`src/rtl/fifo_rd_pkg.sv`:
```
// Shared types and helpers for the show-ahead FIFO burst reader.
package fifo_rd_pkg;

  typedef enum logic [1:0] {
    IDLE  = 2'd0,
    BURST = 2'd1,
    FLUSH = 2'd2
  } state_e;

  // Residual burst length: never more than a full burst, never zero.
  function automatic int unsigned min_len(input int unsigned lvl, input int unsigned burst_len);
    int unsigned m;
    m = (lvl < burst_len) ? lvl : burst_len;
    return (m == 0) ? 32'd1 : m;
  endfunction

endpackage

```
`src/rtl/fifo_burst_reader.sv`:
```
// Drains a show-ahead FIFO in fixed bursts (or a timed-out residual flush)
// onto a valid/ready stream with a per-burst last marker.
module fifo_burst_reader
  import fifo_rd_pkg::*;
#(
  parameter int DWIDTH    = 12,
  parameter int AWIDTH    = 8,
  parameter int BURST_LEN = 16,
  parameter int TIMEOUT   = 64
) (
  input  logic              clk,
  input  logic              rst_n,
  input  logic [DWIDTH-1:0] fifo_q,
  input  logic              fifo_rdempty,
  input  logic              fifo_rdfull,
  input  logic [AWIDTH-1:0] fifo_rdusedw,
  output logic              fifo_rdreq,
  output logic [DWIDTH-1:0] m_data,
  output logic              m_valid,
  output logic              m_last,
  input  logic              m_ready,
  output logic              busy,
  output logic [15:0]       burst_cnt
);

  localparam int LW = AWIDTH + 1;
  localparam int IW = (TIMEOUT > 1) ? $clog2(TIMEOUT) : 1;
  localparam logic [LW-1:0] BURST_LEN_L = LW'(BURST_LEN);
  localparam logic [IW-1:0] IDLE_LAST   = IW'(TIMEOUT - 1);

  state_e            state_q, state_d;
  logic [LW-1:0]     len_q, len_d;
  logic [LW-1:0]     issued_q, issued_d;
  logic [IW-1:0]     idle_cnt_q, idle_cnt_d;
  logic [DWIDTH-1:0] data_q, data_d;
  logic              valid_q, valid_d;
  logic              last_q, last_d;
  logic [15:0]       bcnt_q, bcnt_d;
  logic [LW-1:0]     lvl;
  logic              xfer;

  // rdusedw wraps to 0 when the FIFO is completely full.
  assign lvl  = fifo_rdfull ? (LW'(1) << AWIDTH) : {1'b0, fifo_rdusedw};
  assign xfer = valid_q & m_ready;

  always_comb begin
    state_d    = state_q;
    len_d      = len_q;
    issued_d   = issued_q;
    idle_cnt_d = idle_cnt_q;
    data_d     = data_q;
    valid_d    = valid_q;
    last_d     = last_q;
    bcnt_d     = bcnt_q;
    fifo_rdreq = 1'b0;

    if (xfer) begin
      valid_d = 1'b0;
      last_d  = 1'b0;
    end

    case (state_q)
      IDLE: begin
        issued_d = '0;
        if (lvl >= BURST_LEN_L) begin
          len_d      = BURST_LEN_L;
          idle_cnt_d = '0;
          state_d    = BURST;
        end else if (!fifo_rdempty) begin
          if (idle_cnt_q == IDLE_LAST) begin
            len_d      = LW'(min_len(32'(lvl), BURST_LEN));
            idle_cnt_d = '0;
            state_d    = FLUSH;
          end else begin
            idle_cnt_d = idle_cnt_q + 1'b1;
          end
        end else begin
          idle_cnt_d = '0;
        end
      end

      BURST, FLUSH: begin
        // Refill only when the output register is empty or emptying this cycle.
        fifo_rdreq = !fifo_rdempty && (issued_q < len_q) && (!valid_q || m_ready);
        if (fifo_rdreq) begin
          data_d   = fifo_q;
          valid_d  = 1'b1;
          last_d   = (issued_q == len_q - 1'b1);
          issued_d = issued_q + 1'b1;
        end
        if (xfer && last_q) begin
          bcnt_d  = bcnt_q + 1'b1;
          state_d = IDLE;
        end
      end

      default: state_d = IDLE;
    endcase
  end

  always_ff @(posedge clk or negedge rst_n) begin
    if (!rst_n) begin
      state_q    <= IDLE;
      len_q      <= '0;
      issued_q   <= '0;
      idle_cnt_q <= '0;
      data_q     <= '0;
      valid_q    <= 1'b0;
      last_q     <= 1'b0;
      bcnt_q     <= '0;
    end else begin
      state_q    <= state_d;
      len_q      <= len_d;
      issued_q   <= issued_d;
      idle_cnt_q <= idle_cnt_d;
      data_q     <= data_d;
      valid_q    <= valid_d;
      last_q     <= last_d;
      bcnt_q     <= bcnt_d;
    end
  end

  assign m_data    = data_q;
  assign m_valid   = valid_q;
  assign m_last    = last_q;
  assign busy      = (state_q != IDLE);
  assign burst_cnt = bcnt_q;

endmodule
```
`config.mk`:
```
export PLATFORM = asap7
export DESIGN_NAME = fifo_burst_reader
export DESIGN_NICKNAME = d
export VERILOG_FILES = /design/src/rtl/fifo_rd_pkg.sv /design/src/rtl/fifo_burst_reader.sv
export SDC_FILE = /design/constraint.sdc
export NUM_CORES = 1
export LEC_CHECK = 0
export ABC_AREA = 1
export BUFFER_PORTS_ARGS = -buffer_cell BUFx3_ASAP7_75t_R
export CORE_ASPECT_RATIO = 1.75
export CORE_MARGIN = 1
export CORE_UTILIZATION = 57
export CORNER = TC
export DETAILED_ROUTE_END_ITERATION = 8
export GPL_ROUTABILITY_DRIVEN = 0
export GPL_TIMING_DRIVEN = 0
export PLACE_DENSITY = 0.82
export SLEW_MARGIN = 25
export SYNTH_ARGS = -nofsm -noshare
export SYNTH_HDL_FRONTEND = slang
export SYNTH_SLANG_ARGS = --single-unit
```
`constraint.sdc`:
```
# times in ps, capacitances in fF
create_clock -name clk -period 350 [get_ports clk]
set_clock_uncertainty 5 [all_clocks]
set_input_delay 70 -clock clk [delete_from_list [all_inputs] [get_ports clk]]
set_output_delay 70 -clock clk [all_outputs]
set_load 0.5 [all_outputs]
```
# Word-level counts from Yosys, hierarchy flattened
# Cells that the tools add are included.
totals:
  regBits: 56
  wordCells: 65
  out_inout_bits: 32
op_classes:
  eq_ne: 9
  reduce_logical: 17
  order_cmp: 3
  n_addsub: 4
  n_mux: 23
  bitwise_logic: 1
op_table:
  columns: ["op", "n"]
  rows:
  - ["$mux W9", 7]
  - ["$logic_not A32 Y1", 1]
  - ["$mux W6", 3]
  - ["$pmux W9 S2", 1]
  - ["$add A16 B1 Y16 const B", 1]
  - ["$add A9 B1 Y9 const B", 1]
  - ["$eq A9 B9 Y1", 1]
  - ["$ge A9 B5 Y1 const B", 1]
  - ["$lt A9 B5 Y1 const B", 1]
  - ["$lt A9 B9 Y1", 1]
  - ["$sub A9 B1 Y9 const B", 1]
  - ["$mux W2", 4]
  - ["$mux W1", 7]
  - ["$add A6 B1 Y6 const B", 1]
  - ["$eq A6 B6 Y1 const B", 1]
  - ["$ne A3 B3 Y1 const B", 2]
  - ["$reduce_and A2 Y1", 3]
  - ["$reduce_and A3 Y1", 2]
  - ["$reduce_bool A2 Y1", 3]
  - ["$ne A2 B2 Y1 const B", 2]
  - ["$pmux W2 S2", 1]
  - ["$logic_and A1 B1 Y1", 3]
  - ["$eq A2 B1 Y1 const B", 1]
  - ["$eq A2 B2 Y1 const B", 1]
  - ["6 further kinds", 7]

# Longest topological paths before layout
# Gate-level depths: netlist (run 1).
depth:
  ltp_word: 8
  ltp_mapped: 9
  mapped_depth_nobuf: 9

# Worst setup path before layout (run 1)
# No wires, ideal clock.
synth_path:
  path_kind: "flip-flop to flip-flop"
  start: "register issued_q[2]"
  end: "register issued_q[2]"
  setup_slack_ps: 70.2
  period_less_slack_ps: 279.8
  required_ps: 316.4
  setup_time_ps: 28.6
  n_path_buf: 1
  arrival_ps: 246.2
  path_stages_with_launch: 9
  cell_sequence: "DFFASRHQNx1 INVx1 OR2x2 AND3x1 OAI21x1 NAND3x1 BUFx3 NAND2x2 OAI21x1"
synth_between:
  elab_chain_cells: 5
synth_rtl:
  columns: ["element", "line_no", "rtl"]
  rows:
  - ["start, declared", "fifo_burst_reader.sv:33", "logic [LW-1:0] issued_q, issued_d;"]
  - ["start signal, assigned", "fifo_burst_reader.sv:114", "issued_q <= issued_d;"]
  - ["$lt A9 B9 Y1", "fifo_burst_reader.sv:84", "fifo_rdreq = !fifo_rdempty && (issued_q < len_q) && (!valid_q || m_ready);"]
  - ["$logic_and A1 B1 Y1 (2 in series)", "fifo_burst_reader.sv:84", null]
  - ["$ne A2 B2 Y1 (no source line)", null, null]
  - ["$reduce_and A2 Y1 (no source line)", null, null]
# Parallel ways exist; a longest one is shown, timed or not. The select of a mux whose other input is x is not followed.
# A chain may end at the register's enable or synchronous reset.

# Worst setup path after layout (run 1)
layout_path:
  start: "register len_q[4]"
  end: "output fifo_rdreq"
layout_between:
  elab_chain_cells: 4
layout_rtl:
  columns: ["element", "line_no", "rtl"]
  rows:
  - ["start, declared", "fifo_burst_reader.sv:32", "logic [LW-1:0] len_q, len_d;"]
  - ["start signal, assigned", "fifo_burst_reader.sv:113", "len_q <= len_d;"]
  - ["$lt A9 B9 Y1", "fifo_burst_reader.sv:84", null]
  - ["$logic_and A1 B1 Y1 (2 in series)", "fifo_burst_reader.sv:84", null]
  - ["$mux W1", "fifo_burst_reader.sv:62", "case (state_q)"]
  - ["end, declared", "fifo_burst_reader.sv:17", "output logic fifo_rdreq,"]
# No other way between the ends.

==> impl_metrics.env, run 1 <==
export IMPL_drv_cap=0
export IMPL_switching_share_pct=38.6
export IMPL_synthesis_instances=297
export IMPL_fin_ws_ps=-7.65
export IMPL_die_area_um2=116
export IMPL_remaining_drc_errors=0
export IMPL_overflow=0
export IMPL_internal_power_uw=413
export IMPL_grt_pass1_wl_um=1250
export IMPL_grt_max_degree=53
export IMPL_cts_sinks=52
export IMPL_dieWidth_um=8.59
export IMPL_fin_crit_sh_pct=102
export IMPL_worstPathRequired_ps=275
export IMPL_wl_per_cell_um=1.44
export IMPL_pwr_share_comb_pct=52.4
export IMPL_avgSynthCellArea_um2=0.146
export IMPL_initial_core_util_pct=58.4
export IMPL_io_pins=57
export IMPL_port_buffers=56
export IMPL_clock_latency_ps=60
export IMPL_design_core_area_um2=74.1
export IMPL_crit_type="flop to output port"
export IMPL_finalMaxSlewViolations=0
export IMPL_yosysSeqAreaShare_pct=45.5
export IMPL_numCtsBuffers=5
export IMPL_grt_total_usage_pct=8.37
export IMPL_failed_checks="setup timing"
export IMPL_drive_above_1_share_pct=34.1
export IMPL_dr_pass1_iters=4
export IMPL_syn_area_um2=43.3
export IMPL_power_frac_clock_pct=14.0
export IMPL_num_fill_cells=404
export IMPL_cts_tree="done"
export IMPL_power_density_nw_per_um2=12300
export IMPL_nNetsFinal=450
export IMPL_detail_route_antenna_nets=0
export IMPL_rows=42
export IMPL_drtIter0Drc=44
export IMPL_synth_top_cell_area_share_pct=45.5
export IMPL_arrival_ps=283
export IMPL_max_freq_mhz=2800
export IMPL_switchingPower_uw=260
export IMPL_grt_pass1_vias=2835
export IMPL_cts_root_buf="BUFx4"
export IMPL_antenna_cells=0
export IMPL_final_core_util_pct=74.1
export IMPL_end_kind="output port"
export IMPL_rsz0062_at_grt="true"
export IMPL_p_leak_uw=0.0430
export IMPL_hold_viol=0
export IMPL_h_tree_depth=2
export IMPL_hold_path_class="input port to flop"
export IMPL_drt_total_wl_um=735
export IMPL_irDropWorstVdd_mv=3.26
export IMPL_worstSetupStartpointType="flop"
export IMPL_syn_to_final_growth_pct=26.8
export IMPL_synth_distinct_cells=31
export IMPL_ys_async_sr_fraction_pct=100
export IMPL_fin_tns_setup_ps=-7.65
export IMPL_clockBufferDepth=2
export IMPL_synth_area_leaders="DFFASRHQNx1 (46%), NAND2x1 (7.7%), XOR2x2 (6.7%)"
export IMPL_die_y_um=13.5
export IMPL_ys_seq_elements=52
export IMPL_synth_top_cell_by_area="DFFASRHQNx1"
export IMPL_stdcell_count=509
export IMPL_layout_common_cells="BUFx3 (73), DFFASRHQNx1 (52), TIEHIx1 (52)"
export IMPL_avgViaCountPerCell=5.62
export IMPL_relSlewSlack_pct=50.8
export IMPL_ys_flop_type="DFFASRHQNx1"
export IMPL_dp_cells=488
export IMPL_fin_crit_ps=358
export IMPL_final_common_cell="BUFx3"
export IMPL_vias=2861
export IMPL_holdWs_ps=21.7
export IMPL_seqPwrFrac_pct=33.5
export IMPL_cts_hold_buf=0
export IMPL_worst_pin_slew_ps=158
export IMPL_path_max_fanout=4
export IMPL_clk_pin_slew_worst_paths_ps=28
export IMPL_outcome="finished, violations left"
export IMPL_yosysWarnings=1
export IMPL_setup_viol=1
export IMPL_hpwl_um=579
==> routing by layer <==
layer / vias to the layer above / global-route usage [%] / wire length [um]
M7: - / 0 / 0
M1: 1117 / - / -
M4: 34 / 2.19 / 49
M2: 1571 / 14.7 / 228
M5: 0 / 3.57 / 35
M6: 0 / 0 / 0
M3: 139 / 20.0 / 422
==> cell type report <==
cell class | instances | area (um^2) | share of cell area (%)
plain buffers | 5 | 0.408 | 0.743
clock buffers | 6 | 0.714 | 1.30
clock inverters | 1 | 0.0875 | 0.159
inverters | 55 | 2.49 | 4.54
multi-input cells | 184 | 20.6 | 37.6
flip-flops and latches | 52 | 19.7 | 35.9
well taps | 84 | 2.45 | 4.46
tie cells | 52 | 2.27 | 4.14
repair buffers | 70 | 6.12 | 11.2
==> power groups by stage <==
stage               logic, uW  registers [uW]  clock network, uW
floorplan                 246             231                  0
global placement          316             234                  0
detailed placement        319             234                  0
CTS                       351             226               95.8
global route              369             228                100
finish                    353             226               94.6
==> per-stage QoR <==
stage                     cell area (um^2)  power [uW]  worst slack, ps
after floorplan                       45.5         477             70.2
after global placement                52.9         549             31.3
after detailed placement              52.9         554             29.6
after CTS                             54.8         672            -8.85
after global routing                  54.9         697            -16.8
final                                 54.9         673            -7.65
==> synthesized netlist by cell type, drive strengths merged, types with 4 or more instances <==
| master | instances |
|---|---|
| AND2 | 7 |
| NAND2 | 41 |
| OA21 | 18 |
| OAI21 | 10 |
| NOR2 | 32 |
| INV | 55 |
| NAND3 | 13 |
| AOI21 | 10 |
| AND3 | 9 |
| BUF | 5 |
| OAI22 | 4 |
| DFFASRHQN | 52 |
| OR3 | 4 |
| XNOR2 | 4 |
| AO21 | 4 |
| XOR2 | 19 |
==> kinds of logic after synthesis <==
logic type	synth area share (%)
simple gates	26.1
buf+inv	6.70
flops	45.5
compound gates	13.0
xor+xnor	8.59
other cells	0.101
==> critical path, stage by stage, from the launching register on <==
cell and delay (ps):
DFFASRHQNx1 76, XNOR2x2 39, AND3x1 28, OAI21x1 17, NAND2x1 25, NOR2x2 17
BUFx3 20
==> flip-flops by register name, summed over array words and instances, names as in the netlist <==
signal,cells
m_valid,1
m_last,1
idle_cnt_q,6
issued_q,9
len_q,5
burst_cnt,16
state_q,2
m_data,12
==> timing repair <==
item | 4_1_cts | 5_1_grt
setup endpoints to repair | 1 | 1
setup buffers | 13 | 1
pin swaps | 4 | 3
gates resized for setup | 0 | 0
==> worst paths after layout <==
| kind | slack [ps] | cells after the start | from | end |
|---|---|---|---|---|
| min in group asynchronous | 23 | 1 | rst_n | burst_cnt[12] |
| min | 22 | 3 | fifo_rdusedw[0] | len_q[0] |
| min reg2reg | 51 | 1 | burst_cnt[13] | burst_cnt[13] |
| max in group asynchronous | 278 | 1 | rst_n | burst_cnt[6] |
| max reg2reg | 44 | 8 | state_q[1] | burst_cnt[12] |
| max | -8 | 6 | len_q[4] | fifo_rdreq |
No activity file was read; power rests on OpenSTA's default activity.
==> run 2: changes to the inputs <==
- ABC_AREA: 1 -> not set
- CORE_UTILIZATION: 57 -> 56
- PLACE_DENSITY: 0.82 -> 0.81
- REMOVE_ABC_BUFFERS: not set -> 1
==> run 2 against run 1 <==
Net effect:
- the flow still finishes with violations (setup timing)
- power fell by 12%
- highest routed layer unchanged
- via count fell by 4.3%
- maximum frequency rose by 0.72%
- flip-flop and latch count did not move
- synthesized cell count fell by 9.4%
- worst setup slack improved by 2.6 ps
- largest power group unchanged
- clock power fell by 2.7%
- non-clock buffer count rose by 5
- critical endpoint unchanged
- utilization rose by 1.3 points
- combinational power fell by 21%
==> impl_metrics.env, run 2 <==
export IMPL_switching_share_pct=34.2
export IMPL_vias=2738
export IMPL_worstReg2RegEnd="burst_cnt[15]"
export IMPL_num_fill_cells=376
export IMPL_worst_pin_slew_ps=168
export IMPL_dieWidth_um=8.32
export IMPL_yosys_area_share_xor_xnor_pct=6.63
export IMPL_rows=40
export IMPL_cts_root_buf="BUFx4"
export IMPL_design_core_area_um2=67.7
export IMPL_power_density_nw_per_um2=11700
export IMPL_internal_power_uw=392
export IMPL_end_kind="output port"
export IMPL_antenna_cells=0
export IMPL_yosysWarnings=1
export IMPL_synth_top_cell_area_share_pct=50.3
export IMPL_fin_crit_ps=355
export IMPL_synth_area_leaders="DFFASRHQNx1 (50%), INVx1 (5.4%), XNOR2x2 (4.9%)"
export IMPL_layout_common_cells="BUFx3 (80), DFFASRHQNx1 (52), TIEHIx1 (52)"
export IMPL_avgSynthCellArea_um2=0.146
export IMPL_grt_pass1_vias=2734
export IMPL_drive_above_1_share_pct=36.4
export IMPL_ys_top_cells_by_count="DFFASRHQNx1 (52), INVx1 (48), AO21x1 (21), NOR2x1 (21), AND2x2 (15)"
export IMPL_ys_seq_elements=52
export IMPL_hpwl_um=515
export IMPL_synth_distinct_cells=28
export IMPL_synthAdderAreaFrac_pct=0
export IMPL_grt_pass1_wl_um=1190
export IMPL_switchingPower_uw=204
export IMPL_io_pins=57
export IMPL_avgViaCountPerCell=5.73
export IMPL_relSlewSlack_pct=47.6
export IMPL_overflow=0
export IMPL_pwr_share_comb_pct=46.6
export IMPL_reg2reg_from="burst_cnt[4]"
export IMPL_h_tree_depth=2
export IMPL_crit_type="flop to output port"
export IMPL_drtIter0Drc=73
export IMPL_grt_max_degree=53
export IMPL_nNetsFinal=423
export IMPL_fin_ws_ps=-5.10
export IMPL_crit_family="flip-flops"
export IMPL_ys_async_sr_fraction_pct=100
export IMPL_fin_crit_sh_pct=101
export IMPL_setup_viol=1
export IMPL_yosysSeqAreaShare_pct=50.3
export IMPL_yosysMostFrequentCell="DFFASRHQNx1"
export IMPL_dp_cells=446
export IMPL_worstSetupStartpointType="flop"
export IMPL_ys_flop_type="DFFASRHQNx1"
export IMPL_grt_total_usage_pct=8.69
export IMPL_cts_tree="done"
export IMPL_p_leak_uw=0.0365
export IMPL_rsz0062_at_grt="true"
export IMPL_die_area_um2=109
export IMPL_largest_register_ffs=16
export IMPL_synthesis_instances=269
export IMPL_holdWs_ps=21.9
export IMPL_cp_buffers_inverters=1
export IMPL_failed_checks="setup timing"
export IMPL_hold_viol=0
export IMPL_synthSimpleGateAreaFrac_pct=19.5
export IMPL_hold_depth=2
export IMPL_clk_pin_slew_worst_paths_ps=27
export IMPL_worstSetupStartpoint="len_q[4]"
export IMPL_syn_area_um2=39.2
export IMPL_cts_sinks=52
export IMPL_synth_top_cell_by_area="DFFASRHQNx1"
export IMPL_hold_path_startpoint="fifo_q[1]"
export IMPL_wl_per_cell_um=1.49
export IMPL_power_frac_clock_pct=15.4
export IMPL_cp_cell_sequence="XOR2x2, OR3x1, AND3x4, OA211x2, BUFx3"
export IMPL_irDropWorstVdd_mv=3.75
export IMPL_ff2ff_setup_slack_ps=12
export IMPL_drt_total_wl_um=710
export IMPL_worstPathRequired_ps=275
export IMPL_stdcell_count=478
export IMPL_path_max_fanout=3
export IMPL_clock_latency_ps=58
export IMPL_initial_core_util_pct=57.9
export IMPL_dr_pass1_iters=4
export IMPL_port_buffers=56
export IMPL_synth_comb_area_leader="simple AND/OR/NAND/NOR gates"
export IMPL_finalMaxSlewViolations=0
export IMPL_max_freq_mhz=2820
export IMPL_die_y_um=13.1
export IMPL_synth_compound_area_share_pct=16.2
export IMPL_seqPwrFrac_pct=37.9
export IMPL_outcome="finished, violations left"
export IMPL_clockBufferDepth=2
export IMPL_arrival_ps=280
export IMPL_reg2regPathDepth=6
export IMPL_numCtsBuffers=5
export IMPL_hold_path_class="input port to flop"
export IMPL_whs_endpoint="m_data[1]"
export IMPL_slowest_delay_ps=71
export IMPL_fin_tns_setup_ps=-5.10
export IMPL_detail_route_antenna_nets=0
export IMPL_drv_cap=0
export IMPL_final_common_cell="BUFx3"
export IMPL_critical_path_slowest_cell="DFFASRHQNx1"
export IMPL_remaining_drc_errors=0
export IMPL_syn_to_final_growth_pct=30.3
## run 2: cell count changes in the layout (fill, tap and decap cells not counted), sizes merged, moves of 11 or more
cell,previous run,this run
NAND2,41,8
AO21,4,21
XOR2,19,2
NAND3,13,0
NOR2,32,21
OA21,18,7
## run 2: repair_timing
| action | CTS | global route |
|---|---|---|
| setup endpoints to repair | 5 | 3 |
| hold buffers | 0 | 0 |
| setup buffers | 20 | 4 |
| gates cloned | 1 | 0 |
| resized for setup | 4 | 1 |
| pin swaps | 6 | 3 |
## run 2: area by class of cell
type | instances | area (um^2) | area share, %
clock buffer | 7 | 0.787 | 1.54
inverter | 48 | 2.13 | 4.17
multi-input combinational | 159 | 16.8 | 32.9
sequential | 52 | 19.7 | 38.6
tap | 80 | 2.33 | 4.57
tie | 52 | 2.27 | 4.46
timing repair buffer | 80 | 7.00 | 13.7
## run 2: kinds of logic (layout without fill, tap and decap cells)
kind of cell | count (synthesis) | after routing
buffers and inverters | 58 | 135
and+or+nand+nor | 84 | 84
DFF | 52 | 52
xor gates and xnor gates | 16 | 16
AOI/OAI and AO/OA | 58 | 59
other | 1 | 52
## run 2: how the worst max path moves through the flow
stage | end | slack, ps | cells past startpoint
after floorplan | burst_cnt[15] | 1 | 6
after global placement | fifo_rdreq | -20 | 5
after detailed placement | fifo_rdreq | -22 | 5
after CTS | fifo_rdreq | -8 | 6
after global routing | fifo_rdreq | -15 | 5
final | fifo_rdreq | -5 | 5
## run 2: per-layer routing
| layer | routed length (um) | part of all wire (%) | up-vias | track usage [%] |
|---|---|---|---|---|
| M7 | 0 | 0 | - | 0 |
| M3 | 387 | 55 | 138 | 19.8 |
| M2 | 227 | 32 | 1489 | 16.2 |
| M4 | 66 | 9.3 | 32 | 3.18 |
| M5 | 28 | 3.9 | 0 | 3.10 |
| M6 | 0 | 0 | 0 | 0 |
| M1 | - | - | 1079 | - |
## run 2: power groups by stage
stage                     clock network [uW]  registers [uW]  logic [uW]
after floorplan                            0             233         160
after global placement                     0             238         225
after detailed placement                   0             239         229
after CTS                               93.3             226         278
after global routing                    99.0             229         294
final                                   92.0             226         278
## run 2: worst register-to-register path, stage by stage (launching register included)
cell and delay [ps]:
DFFASRHQNx1 76, OR3x1 42, OR4x1 49, OR4x1 51, OR3x1 44, OR3x1 40, XNOR2x1 14
## run 2: stage by stage
| stage | setup slack [ps] | area (um^2) | utilization (%) | total power (uW) |
|---|---|---|---|---|
| finish | -5.10 | 51.0 | 75.5 | 596 |
| global route | -15.0 | 51.0 | 75.5 | 621 |
| CTS | -7.83 | 50.7 | 74.9 | 598 |
| detailed placement | -22.0 | 47.9 | 70.8 | 468 |
| global placement | -20.1 | 47.9 | 70.8 | 463 |
| floorplan | 1.32 | 40.6 | - | 393 |
